$ cat src/rtl/multicycle_control_if.sv
// Control bundle between the multicycle control FSM and the datapath/memory side.
// The master modport is the control unit; the slave modport is the datapath.
interface multicycle_control_if #(
  parameter int unsigned CNT_W = 32
);
  logic [6:0]       opcode;
  logic [2:0]       funct3;
  logic [6:0]       funct7;
  logic             mem_ready;

  logic             pc_write;
  logic             pc_write_cond;
  logic             pc_source;
  logic             i_or_d;
  logic             mem_read;
  logic             mem_write;
  logic             ir_write;
  logic             reg_write;
  logic             mem_to_reg;
  logic             alu_src_a;
  logic [1:0]       alu_src_b;
  logic [1:0]       ALUop;
  logic             halted;
  logic [CNT_W-1:0] instret;
  logic [3:0]       state;

  modport master (
    input  opcode, funct3, funct7, mem_ready,
    output pc_write, pc_write_cond, pc_source, i_or_d, mem_read, mem_write,
           ir_write, reg_write, mem_to_reg, alu_src_a, alu_src_b, ALUop,
           halted, instret, state
  );

  modport slave (
    output opcode, funct3, funct7, mem_ready,
    input  pc_write, pc_write_cond, pc_source, i_or_d, mem_read, mem_write,
           ir_write, reg_write, mem_to_reg, alu_src_a, alu_src_b, ALUop,
           halted, instret, state
  );
endinterface

$ cat src/rtl/multicycle_control.sv
// Main control FSM of the multicycle RISC-V core: sequences fetch/decode/execute/
// memory/writeback, handshakes a variable-latency memory and counts retirements.
module multicycle_control #(
  parameter int unsigned CNT_W = 32
) (
  input logic                  clk,
  input logic                  rst_n,
  multicycle_control_if.master ctrl_if
);

  localparam int unsigned OP_W = 7;
  localparam logic [OP_W-1:0] OP_LOAD   = 7'b0000011;
  localparam logic [OP_W-1:0] OP_STORE  = 7'b0100011;
  localparam logic [OP_W-1:0] OP_RTYPE  = 7'b0110011;
  localparam logic [OP_W-1:0] OP_BRANCH = 7'b1100011;

  typedef enum logic [3:0] {
    S_RESET  = 4'd0,
    S_FETCH  = 4'd1,
    S_DECODE = 4'd2,
    S_MEMADR = 4'd3,
    S_MEMRD  = 4'd4,
    S_MEMWB  = 4'd5,
    S_MEMWR  = 4'd6,
    S_EXEC   = 4'd7,
    S_ALUWB  = 4'd8,
    S_BRANCH = 4'd9,
    S_TRAP   = 4'd10
  } state_e;

  typedef struct packed {
    logic       pc_write_cond;
    logic       pc_source;
    logic       i_or_d;
    logic       mem_read;
    logic       mem_write;
    logic       reg_write;
    logic       mem_to_reg;
    logic       alu_src_a;
    logic [1:0] alu_src_b;
    logic [1:0] alu_op;
    logic       halted;
  } ctrl_t;

  state_e           state_q, state_d;
  ctrl_t            ctrl_q, ctrl_d;
  logic [CNT_W-1:0] instret_q, instret_d;
  logic             rtype_legal;
  logic             retire;

  // Only R-type encodings the ALU control decoder supports may reach EXEC.
  always_comb begin
    rtype_legal = 1'b0;
    case (ctrl_if.funct3)
      3'b000:                 rtype_legal = (ctrl_if.funct7 == 7'b0000000) ||
                                            (ctrl_if.funct7 == 7'b0100000);
      3'b100, 3'b110, 3'b111: rtype_legal = (ctrl_if.funct7 == 7'b0000000);
      default:                rtype_legal = 1'b0;
    endcase
  end

  always_comb begin
    state_d = state_q;
    case (state_q)
      S_RESET:  state_d = S_FETCH;
      S_FETCH:  if (ctrl_if.mem_ready) state_d = S_DECODE;
      S_DECODE: begin
        case (ctrl_if.opcode)
          OP_LOAD, OP_STORE: state_d = S_MEMADR;
          OP_RTYPE:          state_d = rtype_legal ? S_EXEC : S_TRAP;
          OP_BRANCH:         state_d = (ctrl_if.funct3 == 3'b000) ? S_BRANCH : S_TRAP;
          default:           state_d = S_TRAP;
        endcase
      end
      S_MEMADR: state_d = (ctrl_if.opcode == OP_STORE) ? S_MEMWR : S_MEMRD;
      S_MEMRD:  if (ctrl_if.mem_ready) state_d = S_MEMWB;
      S_MEMWB:  state_d = S_FETCH;
      S_MEMWR:  if (ctrl_if.mem_ready) state_d = S_FETCH;
      S_EXEC:   state_d = S_ALUWB;
      S_ALUWB:  state_d = S_FETCH;
      S_BRANCH: state_d = S_FETCH;
      S_TRAP:   state_d = S_TRAP;
      default:  state_d = S_RESET;
    endcase
  end

  // Per-state control word; registered against state_d so it always tracks state_q.
  function automatic ctrl_t decode_ctrl(input state_e s);
    ctrl_t c;
    c = '0;
    case (s)
      S_FETCH: begin
        c.mem_read  = 1'b1;
        c.alu_src_b = 2'b01;
      end
      S_DECODE: c.alu_src_b = 2'b11;
      S_MEMADR: begin
        c.alu_src_a = 1'b1;
        c.alu_src_b = 2'b10;
      end
      S_MEMRD: begin
        c.mem_read = 1'b1;
        c.i_or_d   = 1'b1;
      end
      S_MEMWB: begin
        c.reg_write  = 1'b1;
        c.mem_to_reg = 1'b1;
      end
      S_MEMWR: begin
        c.mem_write = 1'b1;
        c.i_or_d    = 1'b1;
      end
      S_EXEC: begin
        c.alu_src_a = 1'b1;
        c.alu_op    = 2'b10;
      end
      S_ALUWB: c.reg_write = 1'b1;
      S_BRANCH: begin
        c.alu_src_a     = 1'b1;
        c.alu_op        = 2'b01;
        c.pc_write_cond = 1'b1;
        c.pc_source     = 1'b1;
      end
      S_TRAP:  c.halted = 1'b1;
      default: c = '0;
    endcase
    return c;
  endfunction

  always_comb ctrl_d = decode_ctrl(state_d);

  // Last cycle of each retiring instruction; trapped instructions never get here.
  always_comb begin
    retire = 1'b0;
    case (state_q)
      S_MEMWB, S_ALUWB, S_BRANCH: retire = 1'b1;
      S_MEMWR:                    retire = ctrl_if.mem_ready;
      default:                    retire = 1'b0;
    endcase
  end

  always_comb instret_d = retire ? instret_q + CNT_W'(1) : instret_q;

  always_ff @(posedge clk or negedge rst_n) begin
    if (!rst_n) begin
      state_q   <= S_RESET;
      ctrl_q    <= '0;
      instret_q <= '0;
    end else begin
      state_q   <= state_d;
      ctrl_q    <= ctrl_d;
      instret_q <= instret_d;
    end
  end

  // IR and PC load on the very cycle the fetch read completes.
  assign ctrl_if.ir_write      = (state_q == S_FETCH) && ctrl_if.mem_ready;
  assign ctrl_if.pc_write      = (state_q == S_FETCH) && ctrl_if.mem_ready;
  assign ctrl_if.pc_write_cond = ctrl_q.pc_write_cond;
  assign ctrl_if.pc_source     = ctrl_q.pc_source;
  assign ctrl_if.i_or_d        = ctrl_q.i_or_d;
  assign ctrl_if.mem_read      = ctrl_q.mem_read;
  assign ctrl_if.mem_write     = ctrl_q.mem_write;
  assign ctrl_if.reg_write     = ctrl_q.reg_write;
  assign ctrl_if.mem_to_reg    = ctrl_q.mem_to_reg;
  assign ctrl_if.alu_src_a     = ctrl_q.alu_src_a;
  assign ctrl_if.alu_src_b     = ctrl_q.alu_src_b;
  assign ctrl_if.ALUop         = ctrl_q.alu_op;
  assign ctrl_if.halted        = ctrl_q.halted;
  assign ctrl_if.instret       = instret_q;
  assign ctrl_if.state         = state_q;

endmodule

$ cat src/flat_wrapper.sv
// flat-port wrapper written by rule: the top's interface ports become plain ports
module multicycle_control_flat 
#(
  parameter int unsigned CNT_W = 32
)
  (clk, rst_n, ctrl_if_opcode, ctrl_if_funct3, ctrl_if_funct7, ctrl_if_mem_ready, ctrl_if_pc_write, ctrl_if_pc_write_cond, ctrl_if_pc_source, ctrl_if_i_or_d, ctrl_if_mem_read, ctrl_if_mem_write, ctrl_if_ir_write, ctrl_if_reg_write, ctrl_if_mem_to_reg, ctrl_if_alu_src_a, ctrl_if_alu_src_b, ctrl_if_ALUop, ctrl_if_halted, ctrl_if_instret, ctrl_if_state);
  multicycle_control_if #(.CNT_W(CNT_W)) ctrl_if_i ();
  input logic clk;
  input logic rst_n;
  input wire logic [$bits(ctrl_if_i.opcode)-1:0] ctrl_if_opcode;
  input wire logic [$bits(ctrl_if_i.funct3)-1:0] ctrl_if_funct3;
  input wire logic [$bits(ctrl_if_i.funct7)-1:0] ctrl_if_funct7;
  input wire logic [$bits(ctrl_if_i.mem_ready)-1:0] ctrl_if_mem_ready;
  output wire logic [$bits(ctrl_if_i.pc_write)-1:0] ctrl_if_pc_write;
  output wire logic [$bits(ctrl_if_i.pc_write_cond)-1:0] ctrl_if_pc_write_cond;
  output wire logic [$bits(ctrl_if_i.pc_source)-1:0] ctrl_if_pc_source;
  output wire logic [$bits(ctrl_if_i.i_or_d)-1:0] ctrl_if_i_or_d;
  output wire logic [$bits(ctrl_if_i.mem_read)-1:0] ctrl_if_mem_read;
  output wire logic [$bits(ctrl_if_i.mem_write)-1:0] ctrl_if_mem_write;
  output wire logic [$bits(ctrl_if_i.ir_write)-1:0] ctrl_if_ir_write;
  output wire logic [$bits(ctrl_if_i.reg_write)-1:0] ctrl_if_reg_write;
  output wire logic [$bits(ctrl_if_i.mem_to_reg)-1:0] ctrl_if_mem_to_reg;
  output wire logic [$bits(ctrl_if_i.alu_src_a)-1:0] ctrl_if_alu_src_a;
  output wire logic [$bits(ctrl_if_i.alu_src_b)-1:0] ctrl_if_alu_src_b;
  output wire logic [$bits(ctrl_if_i.ALUop)-1:0] ctrl_if_ALUop;
  output wire logic [$bits(ctrl_if_i.halted)-1:0] ctrl_if_halted;
  output wire logic [$bits(ctrl_if_i.instret)-1:0] ctrl_if_instret;
  output wire logic [$bits(ctrl_if_i.state)-1:0] ctrl_if_state;
  assign ctrl_if_i.opcode = ctrl_if_opcode;
  assign ctrl_if_i.funct3 = ctrl_if_funct3;
  assign ctrl_if_i.funct7 = ctrl_if_funct7;
  assign ctrl_if_i.mem_ready = ctrl_if_mem_ready;
  assign ctrl_if_pc_write = ctrl_if_i.pc_write;
  assign ctrl_if_pc_write_cond = ctrl_if_i.pc_write_cond;
  assign ctrl_if_pc_source = ctrl_if_i.pc_source;
  assign ctrl_if_i_or_d = ctrl_if_i.i_or_d;
  assign ctrl_if_mem_read = ctrl_if_i.mem_read;
  assign ctrl_if_mem_write = ctrl_if_i.mem_write;
  assign ctrl_if_ir_write = ctrl_if_i.ir_write;
  assign ctrl_if_reg_write = ctrl_if_i.reg_write;
  assign ctrl_if_mem_to_reg = ctrl_if_i.mem_to_reg;
  assign ctrl_if_alu_src_a = ctrl_if_i.alu_src_a;
  assign ctrl_if_alu_src_b = ctrl_if_i.alu_src_b;
  assign ctrl_if_ALUop = ctrl_if_i.ALUop;
  assign ctrl_if_halted = ctrl_if_i.halted;
  assign ctrl_if_instret = ctrl_if_i.instret;
  assign ctrl_if_state = ctrl_if_i.state;
  multicycle_control #(.CNT_W(CNT_W)) u_core (.clk(clk), .rst_n(rst_n), .ctrl_if(ctrl_if_i));
endmodule
$ cat config.mk
export PLATFORM = ihp-sg13g2
export DESIGN_NAME = multicycle_control_flat
export DESIGN_NICKNAME = d
export VERILOG_FILES = /design/src/rtl/multicycle_control_if.sv /design/src/rtl/multicycle_control.sv /design/src/flat_wrapper.sv
export SDC_FILE = /design/constraint.sdc
export NUM_CORES = 1
export LEC_CHECK = 0
export BUFFER_PORTS_ARGS = -buffer_cell sg13g2_buf_2
export CAP_MARGIN = 10
export CELL_PAD_IN_SITES_DETAIL_PLACEMENT = 1
export CELL_PAD_IN_SITES_GLOBAL_PLACEMENT = 1
export CORE_MARGIN = 20
export CORE_UTILIZATION = 41
export DETAILED_ROUTE_END_ITERATION = 10
export HOLD_SLACK_MARGIN = 0.15
export PLACE_DENSITY = 0.87
export RECOVER_POWER = 25
export SLEW_MARGIN = 40
export SYNTH_ARGS = -nofsm -noshare
export SYNTH_HDL_FRONTEND = slang
export SYNTH_SLANG_ARGS = --single-unit
export TNS_END_PERCENT = 20
$ cat constraint.sdc
create_clock -name clk -period 1.8 [get_ports clk]
set_clock_uncertainty 0.05 [all_clocks]
set_input_delay 0.18 -clock clk [delete_from_list [all_inputs] [get_ports clk]]
set_output_delay 0.18 -clock clk [all_outputs]
set_load 0.05 [all_outputs]
==> impl_results.md, run 1 <==
* Final Cell Area at 4950 µm²
* Syn Inst Count at 216
* DR vias/cell at 5.78
* Worst path required time at 1840 ps
* Hold Crit Class: in2reg
* CP Launch Type: primary input
* Mapped Nets at 236
* #FFs+latches synth at 47
* Max-Cap Viols at 0
* CTS tree: done
* Final Power at 2.94 mW
* 1st-pass router iterations at 4
* Core ar. at 9340 µm²
* Max-fanout violation count at 0
* Die ar. at 19400 µm²
* DRC viols at 0
* Placed insts at 293
* Dpl hpwl at 6850 µm
* Htree depth at 3
* Most frequent cells in the layout: buf_2 (69), dfrbpq_1 (47), xnor2_1 (21), inv_1 (19)
* Initial core utilization at 43.3%
* Slew Limit Fails at 0
* Commonest non-fill, non-tap cell in the layout: buf_2
* Comb power frac at 28.6%
* Fin worst setup slack at 18.8 ps
* Final setup fails at 0
* Fraction of final layout cells sized beyond drive strength 1 at 27.7%
* Flop pwr share at 57.4%
* Internal power at 2.06 mW
* Clock latency on the worst-skew pair at 230 ps
* Yosys warning count at 1
* Placed Area at 4730 µm²
* Mapped Area at 4050 µm²
* Overall Global Routing Usage at 6.12%
* Final Cycle Share at 99.0%
* Port bufs at 70
* RSZ-0062 raised after global routing: true
* Die Span Y at 139 µm
* Vias at 1797
* Top delay family on crit path: buffers and inverters
* First-pass GRT wire length at 13200 µm
* Initial antenna violation count at 0
* Relative slew slack at 87.6%
* Clk sinks at 47
* Largest net degree at the start of global routing at 9
* Leakage at 272 nW
* Crit-path max FO at 4
* Fin util at 53.0%
* Crit-path cells: dlygate4sd3_1 -> buf_2 -> or4_1 -> dlygate4sd3_1 -> nor4_2 -> nor3_2 -> nand3b_1 -> o21ai_1
* Syn_area_per_cell at 18.7 µm²
* Routed Antenna Nets at 0
* Slowest stage delay, CP at 400 ps
* Post-DR wirelength/cell at 27.9 µm
* Die W at 139 µm
* Buf+Inv Stages, Crit Path at 3
* Clock tree root buffer cell: buf_4
* CTS clk-pin slew, worst paths at 50 ps
* Pre-CTS setup slack at 309 ps
* Worst path slowest cell: dlygate4sd3_1
* Clock Tree Buf Depth at 2
* Initial DRC count at 65
* Final Hold Fails at 0
* NumNets Final at 332
* Peak supply drop at 8530 µV
* Non-filler instance count after layout at 311
* RePlAce Congestion at 0.568
* Most used cell, CP: dlygate4sd3_1
* Max reg flops at 32
* Grt ovf at 0
* Sw frac at 29.9%
* Detailed Route WL at 8680 µm
* Tightest Pin Transition at 310 ps
* CTS buffer count at 9
* Area grow syn2layout at 22.3%
* Crit path time final at 1780 ps
* Rows at 25
* Outcome: finished clean
* Diode count at 0
* Sw Pwr at 0.878 mW
* F_max at 561 MHz
* Well-tap cell count at 0
* Worst Path Arrival at 1820 ps
* Boundary pin count at 71
* Prevailing post-synth register cell: dfrbpq_1
* Synth unique cells at 32
* Sequential-to-total area share from yosys stat at 56.9%
* Pwr dens at 594 nW/µm²
* Vias in the first global route at 1905
* CP Class: in2reg
* Clk pwr share at 14.0%
* Endpoint class of the critical path: register
path summary, 6_finish.rpt:
path / from / end / slack [ps] / cells past startpoint
worst min register to register: u_core.ctrl_if.instret[31]$_DFFE_PN0P_ / u_core.ctrl_if.instret[31]$_DFFE_PN0P_ / 230 / 1
worst min-delay path: ctrl_if_mem_ready / u_core.ctrl_if.mem_to_reg$_DFF_PN0_ / 160 / 3
worst max-delay path: ctrl_if_funct7[1] / u_core.ctrl_if.alu_src_b[0]$_DFF_PN0_ / 20 / 8
min in group asynchronous: rst_n / u_core.ctrl_if.instret[27]$_DFFE_PN0P_ / 340 / 2
worst max register to register: u_core.ctrl_if.state[1]$_DFF_PN0_ / u_core.ctrl_if.alu_src_b[0]$_DFF_PN0_ / 260 / 6
max in group asynchronous: rst_n / u_core.ctrl_if.alu_src_b[1]$_DFF_PN0_ / 1060 / 3
metrics by stage:
stage | hold slack, ps | setup TNS (ps)
2_1_floorplan | 227 | 0
3_3_place_gp | 220 | 0
3_5_place_dp | 225 | 0
4_1_cts | 153 | 0
5_1_grt | 156 | -71.4
6_report | 161 | 0
metal layers:
| metal | track usage [%] | wire length (µm) | vias to the layer above |
|---|---|---|---|
| Metal5 | 0 | 0 | - |
| Metal4 | 0 | 67 | 0 |
| Metal3 | 9.38 | 3700 | 15 |
| Metal2 | 15.9 | 4910 | 829 |
| Metal1 | - | - | 953 |
synthesized netlist by cell type, drive strengths merged (3+ instances only):
cell / instances / area (µm²)
nand3: 10 / 90.7
nor4: 4 / 65.3
dfrbpq: 47 / 2300
nand2b: 7 / 63.5
nand4: 7 / 76.2
or2: 3 / 27.2
buf: 4 / 30.8
nor2: 16 / 120
nor3: 11 / 122
a21o: 3 / 38.1
and4: 5 / 72.6
nand3b: 4 / 50.8
nor2b: 7 / 67.1
and3: 3 / 38.1
nand2: 17 / 123
o21ai: 6 / 54.4
inv: 18 / 98.0
xnor2: 21 / 305
a21oi: 4 / 36.3
xor2: 11 / 160
worst register-to-register path, stage delays in order (launching register included):
cell      delay (ps)
dfrbpq_1         260
nor2b_2          190
nand3b_1         200
nor4_1           270
nor3_2           120
nand3b_1         180
o21ai_1          120
repair_timing:
item,CTS,global route
gates resized for setup,0,1
hold buffers,3,0
hold endpoints to repair,1,0
setup endpoints to repair,0,4
setup buffers,0,5
layout make-up:
cell class	instances	area, µm²
multi-input combinational	147	1610
timing repair buffer	89	797
fill	628	4400
clock buffer	9	131
inverter	18	98.0
sequential	47	2300
clock inverter	1	5.44
cell families (layout without fill, tap and decap cells):
logic type / count (synthesis) / count (layout) / synth area share (%)
buffers and inverters: 22 / 117 / 3.18
muxes: 1 / 1 / 0.448
AOI/OAI and AO/OA: 16 / 16 / 4.17
DFF: 47 / 47 / 56.9
and+or+nand+nor: 98 / 98 / 23.8
xor gates and xnor gates: 32 / 32 / 11.5
power groups by stage:
stage | registers (mW) | logic, mW | clock network [mW]
6_report | 1.69 | 0.842 | 0.410
2_1_floorplan | 1.94 | 0.330 | 0
5_1_grt | 1.70 | 0.901 | 0.454
3_5_place_dp | 1.71 | 0.821 | 0
3_3_place_gp | 1.70 | 0.804 | 0
4_1_cts | 1.69 | 0.829 | 0.419
(Power assumes the default switching activity.)
==> inputs of run 2 (changes only) <==
--- a/config.mk
+++ b/config.mk
@@ -5,10 +5,12 @@
 export SDC_FILE = /design/constraint.sdc
 export NUM_CORES = 1
 export LEC_CHECK = 0
+export ABC_CLOCK_PERIOD_IN_PS = 1800
 export BUFFER_PORTS_ARGS = -buffer_cell sg13g2_buf_2
 export CAP_MARGIN = 10
 export CELL_PAD_IN_SITES_DETAIL_PLACEMENT = 1
 export CELL_PAD_IN_SITES_GLOBAL_PLACEMENT = 1
+export CORE_ASPECT_RATIO = 0.6
 export CORE_MARGIN = 20
 export CORE_UTILIZATION = 41
 export DETAILED_ROUTE_END_ITERATION = 10
==> run 2 against run 1 <==
Against the previous run: hold slack better by 14 ps; sequential share of layout area up 0.85 points; die area up 1.3%; via count unchanged; clock power down 2%; worst setup slack better by 260 ps.
==> impl_results.md, run 2 (synthesis gave the netlist of run 1 again) <==
* Slew Limit Fails at 0
* Fillers at 627
* Boundary pin count at 71
* Commonest non-fill, non-tap cell in the layout: dfrbpq_1
* Die ar. at 19700 µm²
* Overall Global Routing Usage at 6.24%
* Endpoint class of the critical path: register
* F_max at 659 MHz
* CTS buffer count at 9
* Well-tap cell count at 0
* Pwr dens at 597 nW/µm²
* Routed Antenna Nets at 0
* Crit-path max FO at 6
* DR vias/cell at 5.85
* CP Launch Type: register
* Most frequent cells in the layout: dfrbpq_1 (47), buf_2 (45), buf_1 (39), xnor2_1 (21), inv_1 (19)
* RePlAce Congestion at 0.518
* Routing usage on Metal4 at 0%
* Largest net degree at the start of global routing at 9
* CTS tree: done
* Hold Crit Class: in2reg
* Tightest Pin Transition at 303 ps
* Peak supply drop at 9130 µV
* Final setup fails at 0
* Pre-CTS setup slack at 280 ps
* Area grow syn2layout at 20.1%
* Dpl hpwl at 7420 µm
* Sum Neg Setup Slack at 0 ps
* Initial antenna violation count at 0
* Worst path required time at 1840 ps
* Multi-input gate area at 1610 µm²
* Crit path time final at 1520 ps
* Worst Path Arrival at 1560 ps
* Fraction of final layout cells sized beyond drive strength 1 at 20.2%
* Grt peak-use layer: Metal2
* Max reg flops at 32
* Final Hold Fails at 0
* Clock tree root buffer cell: buf_4
* Clock Tree Buf Depth at 2
* CTS clk-pin slew, worst paths at 40 ps
* Sequential cell area at 2300 µm²
* Clk sinks at 47
* Clock latency on the worst-skew pair at 220 ps
* Vias at 1797
* Max-Cap Viols at 0
* Port bufs at 70
* RSZ-0062 raised after global routing: false
* Die Span Y at 117 µm
* First-pass GRT wire length at 13700 µm
* Detailed Route WL at 9050 µm
* Grt ovf at 0
* GR Util Metal3 at 10.5%
* NumNets Final at 328
* Core ar. at 9170 µm²
* Rows at 19
* Relative slew slack at 87.9%
* Metal2 Use GR at 15.0%
* Leakage at 263 nW
* Max-fanout violation count at 0
* Diode count at 0
* Initial DRC count at 62
* CP Class: reg2reg
* Die W at 168 µm
* Post-DR wirelength/cell at 29.5 µm
* Htree depth at 3
* Final Cycle Share at 84.2%
* 1st-pass router iterations at 4
* Vias in the first global route at 1994
* Initial core utilization at 44.1%
* Outcome: finished clean
* Fin worst setup slack at 284 ps
* DRC viols at 0
==> run 2: cell count changes in the layout (fill, tap and decap cells not counted) <==
cell / previous run / this run
dlygate4sd3_1: 2 / 1
buf_2: 69 / 45
dlygate4sd2_1: 1 / 0
buf_1: 17 / 39
==> run 2: stage by stage <==
stage	cells	instance area, µm²	utilization (%)	total power [mW]	hold slack, ps
6_report	307	4860	53.0	2.90	175
4_1_cts	307	4900	53.5	2.94	175
3_3_place_gp	296	4750	51.8	2.52	223
3_5_place_dp	296	4750	51.8	2.54	232
5_1_grt	307	4860	53.0	3.02	192
2_1_floorplan	216	4050	-	2.27	227
==> run 2: cell type report <==
class,instances,area share (%)
sequential,47,47.4
multi-input combinational,147,33.2
timing repair buffer,85,14.6
clock buffer,9,2.69
inverter,18,2.02
clock inverter,1,0.112
==> run 2: path summary, 6_finish.rpt <==
| path | endpoint | slack, ps | cells past startpoint | from |
|---|---|---|---|---|
| min in group asynchronous | u_core.ctrl_if.instret[26]$_DFFE_PN0P_ | 570 | 2 | rst_n |
| max in group asynchronous | u_core.ctrl_if.mem_read$_DFF_PN0_ | 600 | 4 | rst_n |
| worst min-delay path | u_core.ctrl_if.mem_to_reg$_DFF_PN0_ | 180 | 3 | ctrl_if_mem_ready |
| worst max register to register | u_core.ctrl_if.instret[10]$_DFFE_PN0P_ | 280 | 6 | u_core.ctrl_if.state[3]$_DFF_PN0_ |
| worst max-delay path | u_core.ctrl_if.instret[10]$_DFFE_PN0P_ | 280 | 6 | u_core.ctrl_if.state[3]$_DFF_PN0_ |
| worst min register to register | u_core.ctrl_if.instret[25]$_DFFE_PN0P_ | 240 | 1 | u_core.ctrl_if.instret[25]$_DFFE_PN0P_ |
==> run 2: worst max-delay path: stages (launching register included) <==
cell	delay (ps)
dfrbpq_1	230
nand2b_1	180
a21o_1	170
a21oi_1	130
nand3_1	280
nor3_1	200
xor2_1	140
==> run 2: power by group <==
part	total, mW	internal [mW]	switching, mW
Sequential	1.69	1.62	0.0794
Combinational	0.802	0.228	0.575
Clock	0.402	0.186	0.216
==> run 2: layer usage <==
layer,vias to the layer above,routed length [µm]
Metal1,944,-
Metal2,843,4840
Metal4,0,36
Metal5,-,0
Metal3,10,4170
==> run 2: repair_timing <==
action | in CTS | in global routing
setup buffers | 0 | 0
hold buffers | 1 | 0
gates resized for setup | 0 | 0
endpoints found under the hold margin | 4 | 0
==> inputs of run 3 (changes only) <==
--- a/config.mk
+++ b/config.mk
@@ -5,7 +5,8 @@
 export SDC_FILE = /design/constraint.sdc
 export NUM_CORES = 1
 export LEC_CHECK = 0
-export ABC_CLOCK_PERIOD_IN_PS = 1800
+export ABC_AREA = 1
+export ABC_CLOCK_PERIOD_IN_PS = 1450
 export BUFFER_PORTS_ARGS = -buffer_cell sg13g2_buf_2
 export CAP_MARGIN = 10
 export CELL_PAD_IN_SITES_DETAIL_PLACEMENT = 1
@@ -15,7 +16,7 @@
 export CORE_UTILIZATION = 41
 export DETAILED_ROUTE_END_ITERATION = 10
 export HOLD_SLACK_MARGIN = 0.15
-export PLACE_DENSITY = 0.87
+export PLACE_DENSITY = 0.89
 export RECOVER_POWER = 25
 export SLEW_MARGIN = 40
 export SYNTH_ARGS = -nofsm -noshare
==> constraint.sdc (replaced) <==
create_clock -name clk -period 1.45 [get_ports clk]
set_clock_uncertainty 0.05 [all_clocks]
set_input_delay 0.145 -clock clk [delete_from_list [all_inputs] [get_ports clk]]
set_output_delay 0.145 -clock clk [all_outputs]
set_load 0.05 [all_outputs]
==> run 3 against run 2 <==
Against the previous run: the flow now finishes with violations (setup timing); critical endpoint is now u_core.ctrl_if.instret[15]$_DFFE_PN0P_; largest cell class unchanged; largest power group unchanged; die area grew 0.38%; combinational power grew 130%; sequential power grew 31%; final area grew 18%; highest routed layer is now Metal5.
==> impl_results.md, run 3 <==
* Post-DR wirelength/cell at 30.9 µm
* Share of the synthesized area in the top cell type at 56.6%
* Final Power at 4.61 mW
* Port bufs at 70
* Top post-synthesis cells by area: dfrbpq_1 (57%), xnor2_1 (6.4%), nand2_1 (5.2%)
* Clk pwr share at 12.9%
* Crit path time final at 1630 ps
* Top-count cell post-synth: dfrbpq_1
* Multi-input gate area at 1690 µm²
* Detailed-routing wirelength on Metal2 at 6660 µm
* Overall Global Routing Usage at 8.85%
* Initial core utilization at 44.2%
* Sw Pwr at 1.68 mW
* Syn Inst Count at 243
* Internal power at 2.93 mW
* Worst path slowest cell: dfrbpq_2
* Clock Tree Buf Depth at 2
* CTS buffer count at 9
* Failing checks: setup timing
* Final Hold Fails at 0
* Syn_area_per_cell at 16.7 µm²
* Vias at 2413
* Rows at 19
* Relative slew slack at 89.2%
* Sw frac at 36.5%
* 1st-pass router iterations at 4
* Hold Crit Class: in2reg
* Fillers at 639
* Fraction of final layout cells sized beyond drive strength 1 at 35.4%
* Crit-path cells: inv_2 -> nor2_2 -> nand2_2 -> o21ai_1 -> nand2_2 -> nand2_2 -> nand2b_2 -> nor2b_2 -> nand2_2 -> nor2b_2 -> nand2b_2 -> nor2_2 -> nand2_2 -> buf_4 -> nor2_2 -> a21oi_2 -> nor2_1
* Area grow syn2layout at 41.3%
* Flop pwr share at 47.9%
* Worst Path Arrival at 1700 ps
* Clock latency on the worst-skew pair at 240 ps
* Core ar. at 9200 µm²
* #FFs+latches synth at 47
* Well-tap cell count at 0
* Sequential cell area at 2320 µm²
* Detailed Route WL at 12800 µm
* RSZ-0062 raised after global routing: true
* Placed insts at 369
* Initial DRC count at 94
* Diode count at 0
* Max-Cap Viols at 0
* Routed Antenna Nets at 0
* Metal4 WL at 677 µm
* Synth top cells by count: dfrbpq_1 (47), inv_1 (35), nand2_1 (29)
* First-pass GRT wire length at 19200 µm
* Boundary pin count at 71
* Fin worst setup slack at -181 ps
* Crit-path max FO at 3
* Die Span Y at 117 µm
* CTS tree: done
* Mapped Nets at 263
* Die W at 169 µm
* Slew Limit Fails at 0
* CTS clk-pin slew, worst paths at 50 ps
* Top delay family on crit path: simple AND/OR/NAND/NOR gates
* CP Launch Type: register
* Max-fanout violation count at 0
* Non-filler instance count after layout at 415
* Clock tree root buffer cell: buf_4
* Peak supply drop at 16300 µV
* Synth unique cells at 25
* Final setup fails at 23
* Initial antenna violation count at 0
* Buf+Inv Stages, Crit Path at 2
* Mapped Area at 4070 µm²
* Dpl hpwl at 8420 µm
* Cell taking the most area after synthesis: dfrbpq_1
* Largest net degree at the start of global routing at 9
* Grt ovf at 0
* Endpoint class of the critical path: register
* Pwr dens at 802 nW/µm²
* Slowest stage delay, CP at 200 ps
* Comb power frac at 39.3%
* Most used cell, CP: nand2_2
* Most frequent cells in the layout: buf_2 (82), buf_1 (78), dfrbpq_1 (38), inv_1 (31), nand2_1 (24)
* Commonest non-fill, non-tap cell in the layout: buf_2
* Clk sinks at 47
* F_max at 613 MHz
* Max reg flops at 32
* Die ar. at 19800 µm²
* Metal3 WL post-DR at 5490 µm
* NumNets Final at 430
* Outcome: finished with violations
* CP Class: reg2reg
* Vias in the first global route at 2625
* Sequential-to-total area share from yosys stat at 56.6%
* Prevailing post-synth register cell: dfrbpq_1
* Yosys warning count at 1
* Final Cycle Share at 113%
* Leakage at 197 nW
* Htree depth at 3
* DRC viols at 0
* Worst path required time at 1520 ps
* Tightest Pin Transition at 271 ps
* DR vias/cell at 5.81
* RePlAce Congestion at 0.512
run 3: power groups by stage:
stage | Sequential (mW) | Combinational [mW] | Clock, mW
after floorplan | 2.65 | 0.524 | 0
after global placement | 2.20 | 1.52 | 0
after detailed placement | 2.21 | 1.58 | 0
after CTS | 2.18 | 1.64 | 0.585
after global routing | 2.22 | 1.92 | 0.650
final | 2.21 | 1.81 | 0.594
run 3: layout make-up:
class,instances,area share [%]
Clock buffer,15,3.03
Multi-Input combinational cell,157,29.4
Inverter,36,3.60
Timing Repair Buffer,159,23.6
Clock inverter,1,0.0947
Sequential cell,47,40.4
run 3: worst min-delay path, delay by kind of cell:
kind | cells | cell delay, ps
buf+inv | 1 | 80
simple gates | 3 | 220
run 3: logic make-up after synthesis:
kind of cell,count (synthesis),share of synthesized area [%]
XOR/XNOR,23,8.21
AO/OA/AOI/OAI,21,4.91
AND/OR/NAND/NOR,113,24.9
buffers and inverters,39,5.40
flip-flops,47,56.6
run 3: worst paths after layout:
kind,from,to,slack [ps],depth (start not counted)
worst max-delay path,u_core.ctrl_if.state[2]$_DFF_PN0_,u_core.ctrl_if.instret[15]$_DFFE_PN0P_,-180,17
worst min-delay path,ctrl_if_mem_ready,u_core.ctrl_if.alu_src_b[0]$_DFF_PN0_,200,4
worst max register to register,u_core.ctrl_if.state[2]$_DFF_PN0_,u_core.ctrl_if.instret[15]$_DFFE_PN0P_,-180,17
worst min register to register,u_core.ctrl_if.instret[31]$_DFFE_PN0P_,u_core.ctrl_if.instret[31]$_DFFE_PN0P_,240,1
max in group asynchronous,rst_n,u_core.ctrl_if.state[3]$_DFF_PN0_,660,3
min in group asynchronous,rst_n,u_core.ctrl_if.instret[17]$_DFFE_PN0P_,350,2
run 3: routing by layer:
layer | global-route usage, % | vias to the layer above | share of wire (%)
Metal2 | 22.4 | 1151 | 52
Metal4 | 0.438 | 2 | 5.3
Metal1 | - | 1169 | -
Metal5 | 0 | - | 0.13
Metal3 | 13.7 | 91 | 43
run 3: through the flow:
stage	hold WS, ps	util [%]	setup WS (ps)	cell area [µm²]	setup TNS, ps
floorplan	192	-	-214	4080	-1380
global placement	223	55.8	-99.3	5130	-356
detailed placement	230	55.8	-225	5130	-1630
CTS	151	61.3	-94.8	5640	-991
global route	192	62.4	-288	5750	-4460
finish	203	62.4	-181	5750	-2330
run 3: what timing repair did:
item	in CTS	in global routing
endpoints found under the hold margin	3	1
hold buffers	2	1
resized for setup	17	28
cloned	0	0
endpoints found under the setup margin	15	34
pin swaps	8	12
setup buffers	27	8
